**config.mk**
```make
export PLATFORM = asap7
export DESIGN_NAME = freq_buffer_ctrl
export DESIGN_NICKNAME = d
export VERILOG_FILES = /design/src/rtl/freq_buffer_pkg.sv /design/src/rtl/freq_rr_arb2.sv /design/src/rtl/freq_buffer_ctrl.sv
export SDC_FILE = /design/constraint.sdc
export NUM_CORES = 1
export LEC_CHECK = 0
export BUFFER_PORTS_ARGS = -buffer_cell BUFx3_ASAP7_75t_R
export CELL_PAD_IN_SITES_DETAIL_PLACEMENT = 1
export CELL_PAD_IN_SITES_GLOBAL_PLACEMENT = 1
export CORE_UTILIZATION = 45
export CORNER = BC
export CTS_BUF_LIST = BUFx8_ASAP7_75t_R BUFx16f_ASAP7_75t_R
export DETAILED_ROUTE_END_ITERATION = 8
export PLACE_DENSITY_LB_ADDON = 0.1
export SLEW_MARGIN = 25
export SYNTH_ARGS = -nofsm -noshare
export SYNTH_HDL_FRONTEND = slang
export SYNTH_HIERARCHICAL = 1
export SYNTH_MINIMUM_KEEP_SIZE = 0
export SYNTH_SLANG_ARGS = --single-unit
```
**constraint.sdc**
```tcl
# times in ps, capacitances in fF
create_clock -name sink_clk -period 270 [get_ports sink_clk]
set_clock_uncertainty 10 [all_clocks]
set_input_delay 81 -clock sink_clk [delete_from_list [all_inputs] [get_ports sink_clk]]
set_output_delay 81 -clock sink_clk [all_outputs]
set_load 10 [all_outputs]
```
**src/rtl/freq_buffer_pkg.sv**
```systemverilog
// Shared types, grant encodings and address-width helper for the ping-pong frequency buffer controller.
// Latency: none (declarations only).
// Backpressure: none (declarations only).
package freq_buffer_pkg;

  typedef enum logic [1:0] {
    IDLE = 2'd0,
    READ = 2'd1,
    DONE = 2'd2
  } rd_state_t;

  localparam logic [1:0] GNT_NONE = 2'b00;
  localparam logic [1:0] GNT_RD0  = 2'b01;
  localparam logic [1:0] GNT_RD1  = 2'b10;

  // Address width for a frame of the given depth; never narrower than one bit.
  function automatic int addr_width(input int entries);
    return (entries > 1) ? $clog2(entries) : 1;
  endfunction

endpackage

```
**src/rtl/freq_rr_arb2.sv**
```systemverilog
// Two-way round-robin arbiter: a lone requester wins, on contention the reader not served last wins.
// Latency: pick is combinational; the priority register moves on the edge where upd is high.
// Backpressure: none; the caller decides when a pick is taken and when priority is updated.
module freq_rr_arb2
  import freq_buffer_pkg::*;
(
  input  logic       sink_clk,
  input  logic       sink_reset,
  input  logic [1:0] req,
  input  logic       upd,
  input  logic       upd_idx,
  output logic [1:0] win
);

  logic last_idx;

  // Remember which reader held the last grant; reset favours reader 0.
  always_ff @(posedge sink_clk or posedge sink_reset) begin
    if (sink_reset) begin
      last_idx <= 1'b1;
    end else if (upd) begin
      last_idx <= upd_idx;
    end
  end

  // Pick a winner from the current requests.
  always_comb begin
    win = GNT_NONE;
    case (req)
      2'b01:   win = GNT_RD0;
      2'b10:   win = GNT_RD1;
      2'b11:   win = last_idx ? GNT_RD0 : GNT_RD1;
      default: win = GNT_NONE;
    endcase
  end

endmodule

```
**src/rtl/freq_buffer_ctrl.sv**
```systemverilog
// Ping-pong frame buffer sequencer: write addressing, bank swap, round-robin reader grant, read stream.
// Latency: write strobe/address are same-cycle; grant one cycle after request; data flags RD_LAT after rd_en.
// Backpressure: rd_ready stalls the read address; a frame finishing while one is pending is dropped (overflow).
module freq_buffer_ctrl
  import freq_buffer_pkg::*;
#(
  parameter  int TOT_SIZE = 1024,
  parameter  int RD_LAT   = 2,
  localparam int AW       = addr_width(TOT_SIZE)
) (
  input  logic          sink_clk,
  input  logic          sink_reset,
  input  logic          sink_sop,
  input  logic          sink_valid,
  output logic          wr_en,
  output logic [AW-1:0] wr_addr,
  output logic          wr_bank,
  input  logic [1:0]    req,
  output logic [1:0]    gnt,
  input  logic          rd_ready,
  output logic          rd_en,
  output logic [AW-1:0] rd_addr,
  output logic          rd_bank,
  output logic          rd_dvalid,
  output logic          rd_dlast,
  output logic          frame_ready,
  output logic          overflow,
  output logic          short_frame
);

  localparam logic [AW-1:0] LAST_ADDR = AW'(TOT_SIZE - 1);

  logic [AW-1:0]     wr_ptr;
  logic              armed;
  logic              wr_done;
  rd_state_t         state;
  logic              gnt_live;
  logic              abort;
  logic              release_rd;
  logic [1:0]        arb_win;
  logic [RD_LAT-1:0] dv_pipe;
  logic [RD_LAT-1:0] dl_pipe;

  // Write strobe: sop always opens a frame at entry 0, other beats need an open frame.
  always_comb begin
    wr_en   = ~sink_reset & sink_valid & (sink_sop | armed);
    wr_addr = sink_sop ? '0 : wr_ptr;
    wr_done = wr_en & ~sink_sop & (wr_ptr == LAST_ADDR);
  end

  // Read-side handshake terms; a dropped request while reading abandons the pass.
  always_comb begin
    gnt_live   = |(req & gnt);
    rd_en      = (state == READ) & rd_ready & gnt_live;
    abort      = (state == READ) & ~gnt_live;
    release_rd = (state == DONE);
  end

  // Write pointer and frame tracking; a second sop mid-frame throws the partial frame away.
  always_ff @(posedge sink_clk or posedge sink_reset) begin
    if (sink_reset) begin
      armed       <= 1'b0;
      wr_ptr      <= '0;
      short_frame <= 1'b0;
    end else begin
      short_frame <= sink_valid & sink_sop & armed & (wr_ptr != '0);
      if (sink_valid & sink_sop) begin
        armed  <= 1'b1;
        wr_ptr <= AW'(1);
      end else if (wr_done) begin
        armed  <= 1'b0;
        wr_ptr <= '0;
      end else if (wr_en) begin
        wr_ptr <= wr_ptr + 1'b1;
      end
    end
  end

  // Bank swap on frame completion; a reader releasing its frame in the same cycle frees the slot.
  always_ff @(posedge sink_clk or posedge sink_reset) begin
    if (sink_reset) begin
      wr_bank     <= 1'b0;
      rd_bank     <= 1'b1;
      frame_ready <= 1'b0;
      overflow    <= 1'b0;
    end else begin
      overflow <= wr_done & frame_ready & ~release_rd;
      if (wr_done & (~frame_ready | release_rd)) begin
        rd_bank     <= wr_bank;
        wr_bank     <= ~wr_bank;
        frame_ready <= 1'b1;
      end else if (release_rd) begin
        frame_ready <= 1'b0;
      end
    end
  end

  // Read sequencer: grant, stream the frame, release; an abort keeps the frame for the next grant.
  always_ff @(posedge sink_clk or posedge sink_reset) begin
    if (sink_reset) begin
      state   <= IDLE;
      gnt     <= GNT_NONE;
      rd_addr <= '0;
    end else begin
      case (state)
        IDLE: begin
          if (frame_ready & (|req)) begin
            gnt     <= arb_win;
            rd_addr <= '0;
            state   <= READ;
          end
        end
        READ: begin
          if (abort) begin
            gnt     <= GNT_NONE;
            rd_addr <= '0;
            state   <= IDLE;
          end else if (rd_en) begin
            // Address wraps to 0 after the last entry since the frame depth is a power of two.
            rd_addr <= rd_addr + 1'b1;
            if (rd_addr == LAST_ADDR) begin
              state <= DONE;
            end
          end
        end
        DONE: begin
          gnt   <= GNT_NONE;
          state <= IDLE;
        end
        default: begin
          gnt   <= GNT_NONE;
          state <= IDLE;
        end
      endcase
    end
  end

  // Model the buffer read latency; reads already issued still emerge after an abort.
  always_ff @(posedge sink_clk or posedge sink_reset) begin
    if (sink_reset) begin
      dv_pipe <= '0;
      dl_pipe <= '0;
    end else begin
      dv_pipe[0] <= rd_en;
      dl_pipe[0] <= rd_en & (rd_addr == LAST_ADDR);
      for (int i = 1; i < RD_LAT; i++) begin
        dv_pipe[i] <= dv_pipe[i-1];
        dl_pipe[i] <= dl_pipe[i-1];
      end
    end
  end

  assign rd_dvalid = dv_pipe[RD_LAT-1];
  assign rd_dlast  = dl_pipe[RD_LAT-1];

  freq_rr_arb2 u_arb (
    .sink_clk   (sink_clk),
    .sink_reset (sink_reset),
    .req        (req),
    .upd        (release_rd | abort),
    .upd_idx    (gnt[1]),
    .win        (arb_win)
  );

  // The bank being filled must never be the one a reader may be draining.
  a_bank_split: assert property (@(posedge sink_clk) disable iff (sink_reset)
    frame_ready |-> (wr_bank != rd_bank));
  a_gnt_onehot: assert property (@(posedge sink_clk) disable iff (sink_reset)
    $onehot0(gnt));
  a_rd_in_read: assert property (@(posedge sink_clk) disable iff (sink_reset)
    rd_en |-> (state == READ));

endmodule

```
==> metrics, run 1 <==
run status=finished clean; Std-Cell Core Area=58.4 um^2; TritonRoute pass-1 iters=3; switching power as a share of total power=38.5%; average wire length per cell after detail routing=1.63 um; cell type contributing the most total cell area after synthesis=DFFASRHQNx1_ASAP7_75t_R; Max Buffers Root-to-Sink=2; detail-routed via count per cell=6.09; via count of the first global-routing pass=1,937; crit-path max FO=5; setup repair after global routing missed its margin=no; Async SR Flop Fraction=100%; I/O pin cnt=38; total length of routed wires=531 um; M2 layer wirelength in the final routing=208 um; CTS Sinks=35; max-cap check violation count=0; biggest area contributors in the synthesized netlist=DFFASRHQNx1_ASAP7_75t_R 49%, NOR2x1_ASAP7_75t_R 6.1%, INVx1_ASAP7_75t_R 5.3%; DRC=0; achievable frequency=3.91 GHz; nets@finish=276; number of buffers added to fix hold violations after cts=0; worst setup slack before clock tree synthesis=14.3 ps; die height=9.76 um; total setup buffers inserted after CTS=0; Starting Density=46.4%; clock slew seen by the registers of the worst setup and hold paths=10 ps; commonest non-fill, non-tap cells in the layout=42 x BUFx3_ASAP7_75t_R, 35 x DFFASRHQNx1_ASAP7_75t_R, 35 x TIEHIx1_ASAP7_75t_R, 33 x INVx1_ASAP7_75t_R, 19 x NOR2x1_ASAP7_75t_R; post-synthesis share of cell area spent on xor and xnor gates=2.96%; worst endpoint required time=179 ps; All-Layer GR Usage=7.11%; power per unit of standard cell area=15,500 nW/um^2; WHS Path Cells=1; most frequent standard cell in the layout excluding fill and tap cells=BUFx3_ASAP7_75t_R; number of port buffers=37; half-perimeter wire length after detailed placement=409 um; register-to-register setup slack=40 ps; via count=1,978; Slew @ Worst Pin=77.3 ps; kind of end point of the critical path=output port; TritonCTS clock tree=built; part of the total power dissipated in sequential elements=31.5%; CP Data Arrival Time=164 ps; number of pins exceeding their max-slew limit in the final report=0; final worst slack=14.6 ps; relative contribution of combinational cells to total power=37.5%; clock latency on the worst-skew pair=35 ps; minimum hold slack=21.6 ps; CTS H-Tree Depth=2; CTS-repair resized insts=0; TritonCTS buffer count=5; post-synthesis compound-gate area fraction=16.8%; largest vdd supply drop=2.79 mV; layout-stage area growth over the synthesis result=28.2%; setup_tns=0 ps; fraction of layout cells with a size suffix above 1=30.9%; netlist area before placement=27.1 um^2; final cycle utilization of the critical path=94.6%; type of the worst setup path=primary input to output port; Root Buffer=BUFx8_ASAP7_75t_R; switching power total=208 uW; main combinational cell family by area after synthesis=simple AND/OR/NAND/NOR gates; register area share after synthesis=49.0%; cell leakage power=17.3 nW; Filler cells=440; syn avg cell area=0.143 um^2; simple logic cell fraction of the synthesized area=24.9%; proportion of netlist area held by the largest area contributor=49.0%; reg-to-reg critical path endpoint=wr_bank; number of cell rows=28; post-layout power=540 uW; diode count=0; flip-flop and latch count after synthesis=35; class of the worst hold path=flip-flop to flip-flop; Hold Vio Cnt, Final=0; sum of M4 wire segment lengths after detailed routing=39 um; tightest slew margin relative to the limit=75.9%; terminating pin of the worst hold path=dv_pipe[1]; share of total power in the clock network=31.0%; M3 wire length=259 um; Gate Count Post-Synth=190; area enclosed by the die boundary=95.3 um^2; most frequently used flop master after synthesis=DFFASRHQNx1_ASAP7_75t_R; pin count of the biggest net entering global routing=34; number of antenna-violating nets in the routed design=0; final standard cell area without fillers=34.7 um^2; area post-placement=33.6 um^2; post-synthesis adder-cell area fraction=0%; Starting DRT DRC Count=43; RD Place Congestion=0.562; min cycle time layout=255 ps; wire length of the first global-routing pass=880 um; internal cell power=332 uW; launch point of the worst reg-to-reg path=wr_ptr[2]; cell depth of the worst flop-to-flop path=5; Worst Setup Start Kind=primary input; overall die width=9.76 um; final setup fails=0; yosys warns=33; leftover overflow at the end of global routing=0; Unique masters post-synth=32; origin of the worst min-delay path=dv_pipe[0]
==> synthesized netlist by cell type (2+ instances only) <==
library cell and count:
AND2x2_ASAP7_75t_R 8, AND3x1_ASAP7_75t_R 10, AND4x1_ASAP7_75t_R 3, AO21x1_ASAP7_75t_R 10, AO21x2_ASAP7_75t_R 2, AO22x1_ASAP7_75t_R 4, AOI21x1_ASAP7_75t_R 2, BUFx2_ASAP7_75t_R 3
DFFASRHQNx1_ASAP7_75t_R 35, INVx1_ASAP7_75t_R 33, NAND2x1_ASAP7_75t_R 9, NOR2x1_ASAP7_75t_R 19, OA211x2_ASAP7_75t_R 4, OA21x2_ASAP7_75t_R 4, OAI21x1_ASAP7_75t_R 7, OR2x2_ASAP7_75t_R 6
OR3x1_ASAP7_75t_R 8, OR4x1_ASAP7_75t_R 2, OR4x2_ASAP7_75t_R 2, OR5x1_ASAP7_75t_R 3, TIEHIx1_ASAP7_75t_R 2, XNOR2x2_ASAP7_75t_R 2, XOR2x2_ASAP7_75t_R 3
==> logic make-up (layout without fill, tap and decap cells) <==
group,count (synthesis),after routing
xor+xnor,5,5
simple gates,73,73
buf+inv,36,82
compound gates,39,39
flops,35,35
other cells,2,35
==> how the worst max path moves through the flow <==
stage	start	end	slack, ps	cells after the start
finish	req[1]	rd_en	15	5
global route	gnt[1]	rd_en	9	5
CTS	req[1]	rd_en	14	5
detailed placement	req[1]	rd_en	14	5
global placement	req[1]	rd_en	17	5
floorplan	gnt[1]	rd_en	22	4
==> power by group through the flow <==
stage	sequential (mW)	clock (mW)	combinational (mW)
final	0.170	0.167	0.202
after CTS	0.170	0.170	0.203
after global placement	0.172	0	0.201
after global routing	0.171	0.175	0.211
after floorplan	0.174	0	0.157
after detailed placement	0.173	0	0.202
==> worst max-delay path, stage by stage <==
cell                 delay [ps]
BUFx3_ASAP7_75t_R            14
AOI22x1_ASAP7_75t_R          15
NOR2x1_ASAP7_75t_R           14
AND2x2_ASAP7_75t_R           18
BUFx3_ASAP7_75t_R            20
==> registers in the layout, indices dropped and copies added (netlist names) <==
signal / flops
armed: 1
dl_pipe: 2
dv_pipe: 2
wr_bank: 1
rd_bank: 1
short_frame: 1
gnt: 2
wr_ptr: 10
rd_addr: 10
overflow: 1
state: 2
u_arb/last_idx: 1
frame_ready: 1
==> stage by stage <==
| step | std cells | utilization [%] |
|---|---|---|
| 3_5_place_dp | 318 | 57.6 |
| 6_report | 325 | 59.5 |
| 5_1_grt | 325 | 59.5 |
| 4_1_cts | 325 | 59.5 |
| 3_3_place_gp | 318 | 57.6 |
| 2_1_floorplan | 223 | - |
==> final cells by class <==
cell class | count | area [um^2] | area share (%)
Sequential cell | 35 | 13.3 | 38.2
Tap cell | 56 | 1.63 | 4.70
Clock buffer | 6 | 1.05 | 3.02
Timing Repair Buffer | 42 | 3.67 | 10.6
Clock inverter | 1 | 0.0583 | 0.168
Tie cell | 35 | 1.53 | 4.41
Inverter | 33 | 1.44 | 4.15
Multi-Input combinational cell | 117 | 12.1 | 34.8
==> per-layer routing <==
metal  share of wire [%]  vias to the layer above  GRT usage, %
M7                     0                        -             0
M6                     0                        0             0
M5                   4.3                        0          2.99
M4                   7.3                       30          2.70
M3                    49                       97          13.6
M2                    39                     1098          15.7
M1                     -                      753             -
No activity file was read; power rests on OpenSTA's default activity.
==> run 2: changes to the inputs <==
--- a/constraint.sdc
+++ b/constraint.sdc
@@ -4,3 +4,3 @@
 set_input_delay 81 -clock sink_clk [delete_from_list [all_inputs] [get_ports sink_clk]]
 set_output_delay 81 -clock sink_clk [all_outputs]
-set_load 10 [all_outputs]
+set_load 0.5 [all_outputs]
==> metrics, run 2 (synthesis gave the netlist of run 1 again) <==
run status=finished clean (unchanged); critical-path cell with the highest stage delay=DFFASRHQNx1_ASAP7_75t_R (was BUFx3_ASAP7_75t_R); Root Buffer=BUFx8_ASAP7_75t_R (unchanged); switching power as a share of total power=34.4% (was 38.5%); most frequent standard cell in the layout excluding fill and tap cells=BUFx3_ASAP7_75t_R (unchanged); Starting DRT DRC Count=37 (was 43); average wire length per cell after detail routing=1.57 um (was 1.63 um); cell leakage power=17.1 nW (was 17.3 nW); setup_tns=0 ps (unchanged); worst setup slack before clock tree synthesis=18.0 ps (was 14.3 ps); Worst Setup Start Kind=flip-flop (was primary input); crit-path max cell delay=52 ps (was 20 ps); part of the total power dissipated in sequential elements=35.8% (was 31.5%); crit-path max FO=6 (was 5); die height=9.76 um (unchanged); Starting Density=46.4% (unchanged); All-Layer GR Usage=6.59% (was 7.11%); Max Buffers Root-to-Sink=2 (unchanged); post-layout power=480 uW (was 540 uW); I/O pin cnt=38 (unchanged); class of the worst hold path=flip-flop to flip-flop (unchanged); Hold Vio Cnt, Final=0 (unchanged); wire length of the first global-routing pass=823 um (was 880 um); type of the worst setup path=flip-flop to output port (was primary input to output port); max-cap check violation count=0 (unchanged); min cycle time layout=262 ps (was 255 ps); via count=1,958 (was 1,978); worst endpoint required time=179 ps (about the same); diode count=0 (unchanged); TritonCTS buffer count=5 (unchanged); kind of end point of the critical path=output port (unchanged); number of port buffers=37 (unchanged); pin count of the biggest net entering global routing=35 (was 34); final worst slack=7.63 ps (was 14.6 ps); DRC=0 (unchanged); overall die width=9.76 um (unchanged); biggest regs=rd_addr: 10 flops, wr_ptr: 10 flops (unchanged); clock slew seen by the registers of the worst setup and hold paths=11 ps (was 10 ps); relative contribution of combinational cells to total power=32.0% (was 37.5%); area post-placement=33.5 um^2 (was 33.6 um^2); clock latency on the worst-skew pair=36 ps (was 35 ps); final standard cell area without fillers=34.6 um^2 (was 34.7 um^2); utilization of the core after routing=59.2% (was 59.5%); half-perimeter wire length after detailed placement=385 um (was 409 um); CP Data Arrival Time=171 ps (was 164 ps); TritonCTS clock tree=built (unchanged); achievable frequency=3.81 GHz (was 3.91 GHz); fraction of layout cells with a size suffix above 1=30.1% (was 30.9%); final setup fails=0 (unchanged); Slew @ Worst Pin=81.2 ps (was 77.3 ps); CTS-repair resized insts=0 (unchanged); via count of the first global-routing pass=1,796 (was 1,937); Cell Chain, Critical Path=INVx1 -> NAND2x1 -> NOR2x1 -> AND2x2 -> BUFx3 (was BUFx3 -> AOI22x1 -> NOR2x1 -> AND2x2 -> BUFx3); switching power total=165 uW (was 208 uW); number of cell rows=28 (unchanged); TritonRoute pass-1 iters=3 (unchanged); Std-Cell Core Area=58.4 um^2 (unchanged); final cycle utilization of the critical path=97.2% (was 94.6%); number of pins exceeding their max-slew limit in the final report=0 (unchanged); RD Place Congestion=0.556 (was 0.562); share of total power in the clock network=32.2% (was 31.0%); internal cell power=315 uW (was 332 uW); total length of routed wires=510 um (was 531 um); power per unit of standard cell area=13,900 nW/um^2 (was 15,500 nW/um^2); nets@finish=275 (was 276); CTS Sinks=35 (unchanged); tightest slew margin relative to the limit=74.6% (was 75.9%); leftover overflow at the end of global routing=0 (unchanged); number of antenna-violating nets in the routed design=0 (unchanged); setup repair after global routing missed its margin=no (unchanged); area enclosed by the die boundary=95.3 um^2 (unchanged); largest vdd supply drop=3.07 mV (was 2.79 mV); layout-stage area growth over the synthesis result=27.5% (was 28.2%); commonest non-fill, non-tap cells in the layout=41 x BUFx3_ASAP7_75t_R, 35 x INVx1_ASAP7_75t_R, 35 x DFFASRHQNx1_ASAP7_75t_R, 35 x TIEHIx1_ASAP7_75t_R, 19 x NOR2x1_ASAP7_75t_R (was 42 x BUFx3_ASAP7_75t_R, 35 x DFFASRHQNx1_ASAP7_75t_R, 35 x TIEHIx1_ASAP7_75t_R, 33 x INVx1_ASAP7_75t_R, 19 x NOR2x1_ASAP7_75t_R); detail-routed via count per cell=6.02 (was 6.09); CTS H-Tree Depth=2 (unchanged)
## run 2: per-layer routing
layer  track usage, %  wire, um  vias up
M7                  0         0        -
M2               15.1       212     1109
M5               2.51        19        0
M1                  -         -      752
M3               12.6       247       70
M4               2.15        30       27
M6                  0         0        0
## run 2: worst max-delay path, delay by kind of cell, from the launching register on
kind | cells | cell delay [ps]
flops | 1 | 52
simple gates | 3 | 50
buf+inv | 2 | 32
## run 2: cell type report
type,count,area [um^2]
Fill cell,437,23.8
Sequential cell,35,13.3
Multi-Input combinational cell,117,12.1
Tap cell,56,1.63
Clock inverter,3,0.146
Clock buffer,5,0.875
Inverter,33,1.44
Tie cell,35,1.53
Timing Repair Buffer,41,3.59
## run 2: power by group through the flow
| stage | sequential, mW | combinational, mW | clock [mW] |
|---|---|---|---|
| 2_1_floorplan | 0.174 | 0.114 | 0 |
| 3_3_place_gp | 0.176 | 0.148 | 0 |
| 3_5_place_dp | 0.176 | 0.149 | 0 |
| 4_1_cts | 0.173 | 0.150 | 0.156 |
| 5_1_grt | 0.174 | 0.162 | 0.161 |
| 6_report | 0.172 | 0.154 | 0.155 |
## run 2: through the flow
stage,hold WS [ps],cells
after floorplan,20.8,223
after global placement,21.3,316
after detailed placement,21.6,316
after CTS,21.8,324
after global routing,22.0,325
final,21.3,325
## run 2: repair_timing
item                                    in CTS  in global routing
hold buffers                                 0                  0
endpoints found under the hold margin        0                  0
setup buffers                                0                  1
endpoints found under the setup margin       0                  1
## run 2: final timing paths
path,startpoint,to,slack [ps],depth (start not counted)
worst max-delay path,state[0],rd_en,8,5
worst min-delay path,dv_pipe[0],dv_pipe[1],21,1
worst max register to register,wr_ptr[2],wr_bank,43,5
worst min register to register,dv_pipe[0],dv_pipe[1],21,1
max in group asynchronous,sink_reset,rd_bank,153,3
min in group asynchronous,sink_reset,u_arb/last_idx,33,2
==> run 3: changes to the inputs <==
--- a/config.mk
+++ b/config.mk
@@ -17,5 +17,3 @@
 export SYNTH_ARGS = -nofsm -noshare
 export SYNTH_HDL_FRONTEND = slang
-export SYNTH_HIERARCHICAL = 1
-export SYNTH_MINIMUM_KEEP_SIZE = 0
 export SYNTH_SLANG_ARGS = --single-unit
==> constraint.sdc (replaced) <==
# times in ps, capacitances in fF
create_clock -name sink_clk -period 270 [get_ports sink_clk]
set_clock_uncertainty 10 [all_clocks]
set_input_delay 54 -clock sink_clk [delete_from_list [all_inputs] [get_ports sink_clk]]
set_output_delay 54 -clock sink_clk [all_outputs]
set_load 0.5 [all_outputs]
==> metrics, run 3 <==
Cell Chain, Critical Path=INVx1 -> AND3x1 -> NAND2x1 -> INVx2 -> BUFx3 (was INVx1 -> NAND2x1 -> NOR2x1 -> AND2x2 -> BUFx3); final standard cell area without fillers=34.4 um^2 (was 34.6 um^2); number of port buffers=37 (unchanged); sum of M4 wire segment lengths after detailed routing=37 um (was 30 um); power per unit of standard cell area=14,400 nW/um^2 (was 13,900 nW/um^2); TritonCTS clock tree=built (unchanged); via count=1,997 (was 1,958); half-perimeter wire length after detailed placement=399 um (was 385 um); clock latency on the worst-skew pair=36 ps (about the same); most frequent standard cell in the layout excluding fill and tap cells=BUFx3_ASAP7_75t_R (unchanged); launch point of the worst reg-to-reg path=rd_addr[3] (was wr_ptr[2]); biggest area contributors in the synthesized netlist=DFFASRHQNx1_ASAP7_75t_R 48%, NOR2x1_ASAP7_75t_R 5.1%, INVx1_ASAP7_75t_R 5.0% (was DFFASRHQNx1_ASAP7_75t_R 49%, NOR2x1_ASAP7_75t_R 6.1%, INVx1_ASAP7_75t_R 5.3%); number of pins exceeding their max-slew limit in the final report=0 (unchanged); Max Buffers Root-to-Sink=2 (unchanged); origin of the worst min-delay path=dl_pipe[0] (was dv_pipe[0]); number of buffers added to fix hold violations after cts=0 (unchanged); area post-placement=33.4 um^2 (was 33.5 um^2); tightest slew margin relative to the limit=69.1% (was 74.6%); clock slew seen by the registers of the worst setup and hold paths=11 ps (about the same); CTS H-Tree Depth=2 (unchanged); flip-flop and latch count after synthesis=35 (unchanged); proportion of netlist area held by the largest area contributor=48.5% (was 49.0%); wire length of the first global-routing pass=899 um (was 823 um); M3 wire length=258 um (was 247 um); Root Buffer=BUFx8_ASAP7_75t_R (unchanged); Unique masters post-synth=33 (was 32); final setup fails=0 (unchanged); All-Layer GR Usage=7.04% (was 6.59%); DRC=0 (unchanged); cell type contributing the most total cell area after synthesis=DFFASRHQNx1_ASAP7_75t_R (unchanged); area enclosed by the die boundary=96.0 um^2 (was 95.3 um^2); cell leakage power=17.2 nW (was 17.1 nW); fraction of layout cells with a size suffix above 1=29.1% (was 30.1%); TritonRoute pass-1 iters=4 (was 3); critical-path cell with the highest stage delay=DFFASRHQNx1_ASAP7_75t_R (unchanged); I/O pin cnt=38 (unchanged); crit-path max FO=11 (was 6); number of cell rows=28 (unchanged); min cycle time layout=259 ps (was 262 ps); commonest non-fill, non-tap cells in the layout=38 x BUFx3_ASAP7_75t_R, 35 x DFFASRHQNx1_ASAP7_75t_R, 35 x TIEHIx1_ASAP7_75t_R, 33 x INVx1_ASAP7_75t_R, 16 x NOR2x1_ASAP7_75t_R (was 41 x BUFx3_ASAP7_75t_R, 35 x INVx1_ASAP7_75t_R, 35 x DFFASRHQNx1_ASAP7_75t_R, 35 x TIEHIx1_ASAP7_75t_R, 19 x NOR2x1_ASAP7_75t_R); RD Place Congestion=0.550 (was 0.556); achievable frequency=3.85 GHz (was 3.81 GHz); type of the worst setup path=flip-flop to output port (unchanged); average wire length per cell after detail routing=1.62 um (was 1.57 um); number of antenna-violating nets in the routed design=0 (unchanged); yosys warns=1 (was 33); Worst setup startpoint=state[0] (unchanged); Async SR Flop Fraction=100% (unchanged); leftover overflow at the end of global routing=0 (unchanged); Hold Vio Cnt, Final=0 (unchanged); worst endpoint required time=206 ps (was 179 ps); minimum hold slack=21.5 ps (was 21.3 ps); biggest regs=rd_addr: 10 flops, wr_ptr: 10 flops (unchanged); die height=9.80 um (was 9.76 um); diode count=0 (unchanged); total length of routed wires=525 um (was 510 um); final worst slack=10.5 ps (was 7.63 ps); layout-stage area growth over the synthesis result=25.6% (was 27.5%); register area share after synthesis=48.5% (was 49.0%); setup_tns=0 ps (unchanged); Std-Cell Core Area=58.4 um^2 (unchanged); detail-routed via count per cell=6.16 (was 6.02); overall die width=9.80 um (was 9.76 um); CTS Sinks=35 (unchanged); worst setup slack before clock tree synthesis=50.1 ps (was 18.0 ps); Worst Setup Start Kind=flip-flop (unchanged); CTS-repair resized insts=0 (unchanged); netlist area before placement=27.4 um^2 (was 27.1 um^2); Slew @ Worst Pin=98.9 ps (was 81.2 ps); Filler cells=447 (was 437); nets@finish=274 (was 275); most numerous cell types in the synthesized netlist=35 x DFFASRHQNx1_ASAP7_75t_R, 31 x INVx1_ASAP7_75t_R, 16 x NOR2x1_ASAP7_75t_R, 15 x AO21x1_ASAP7_75t_R, 13 x AND3x1_ASAP7_75t_R (was 35 x DFFASRHQNx1_ASAP7_75t_R, 33 x INVx1_ASAP7_75t_R, 19 x NOR2x1_ASAP7_75t_R, 10 x AND3x1_ASAP7_75t_R, 10 x AO21x1_ASAP7_75t_R); crit-path max cell delay=55 ps (was 52 ps); CP Data Arrival Time=195 ps (was 171 ps); leading cell type by number of instances after synthesis=DFFASRHQNx1_ASAP7_75t_R (unchanged); TritonCTS buffer count=5 (unchanged); class of the worst hold path=flip-flop to flip-flop (unchanged); run status=finished clean (unchanged); largest vdd supply drop=3.87 mV (was 3.07 mV); Gate Count Post-Synth=194 (was 190); syn avg cell area=0.141 um^2 (was 0.143 um^2); max-cap check violation count=0 (unchanged); total setup buffers inserted after CTS=0 (unchanged); final cycle utilization of the critical path=96.1% (was 97.2%); Starting Density=46.9% (was 46.4%); Starting DRT DRC Count=79 (was 37); pin count of the biggest net entering global routing=22 (was 35); setup repair after global routing missed its margin=no (unchanged); M2 layer wirelength in the final routing=208 um (was 212 um); via count of the first global-routing pass=1,914 (was 1,796); kind of end point of the critical path=output port (unchanged); most frequently used flop master after synthesis=DFFASRHQNx1_ASAP7_75t_R (unchanged)
==> run 3: final cells by class <==
type                    instances  area, um^2  area share, %
well taps                      56        1.63           4.75
clock buffers                   5       0.875           2.54
tie cells                      35        1.53           4.45
multi-input cells             118        12.1           35.1
inverters                      34        1.53           4.45
clock inverters                 3       0.146          0.424
repair buffers                 38        3.32           9.67
flip-flops and latches         35        13.3           38.6
==> run 3: cells by family (layout without fill, tap and decap cells) <==
| kind of cell | count (synthesis) | in the layout | share of synthesized area, % |
|---|---|---|---|
| xor+xnor | 6 | 6 | 3.52 |
| flops | 35 | 35 | 48.5 |
| buf+inv | 40 | 80 | 7.25 |
| simple gates | 72 | 72 | 24.8 |
| other cells | 1 | 35 | 0.160 |
| compound gates | 40 | 40 | 15.8 |
==> run 3: power by group <==
| group | total, mW | switching [mW] | internal [mW] |
|---|---|---|---|
| combinational | 0.156 | 0.0742 | 0.0819 |
| sequential | 0.185 | 0.0265 | 0.158 |
| clock | 0.154 | 0.0671 | 0.0866 |
| total | 0.495 | 0.168 | 0.327 |
==> run 3: through the flow <==
stage          instances  total power, mW  utilization, %
6_report             324            0.495            58.9
3_3_place_gp         316            0.343            57.1
3_5_place_dp         316            0.344            57.1
5_1_grt              324            0.513            58.9
2_1_floorplan        228            0.312               -
4_1_cts              324            0.497            58.9
==> run 3: worst paths after layout <==
check | endpoint | cells past startpoint | slack, ps
worst max-delay path | rd_en | 5 | 11
worst min-delay path | dl_pipe[1] | 1 | 22
worst max register to register | rd_addr[9] | 5 | 64
worst min register to register | dl_pipe[1] | 1 | 22
max in group asynchronous | state[1] | 3 | 156
min in group asynchronous | short_frame | 2 | 30
==> run 3: metal layers <==
layer | vias up | share of wire, % | track usage [%]
M7 | - | 0 | 0
M6 | 0 | 0 | 0
M5 | 0 | 3.8 | 2.36
M4 | 26 | 7.0 | 2.64
M3 | 104 | 49 | 13.3
M2 | 1107 | 40 | 16.2
M1 | 760 | - | -
==> run 3: worst max-delay path: cells and delay by family, from the launching register on <==
family	cells	cell delay (ps)
buffers and inverters	3	61
AND/OR/NAND/NOR	2	41
flip-flops	1	55
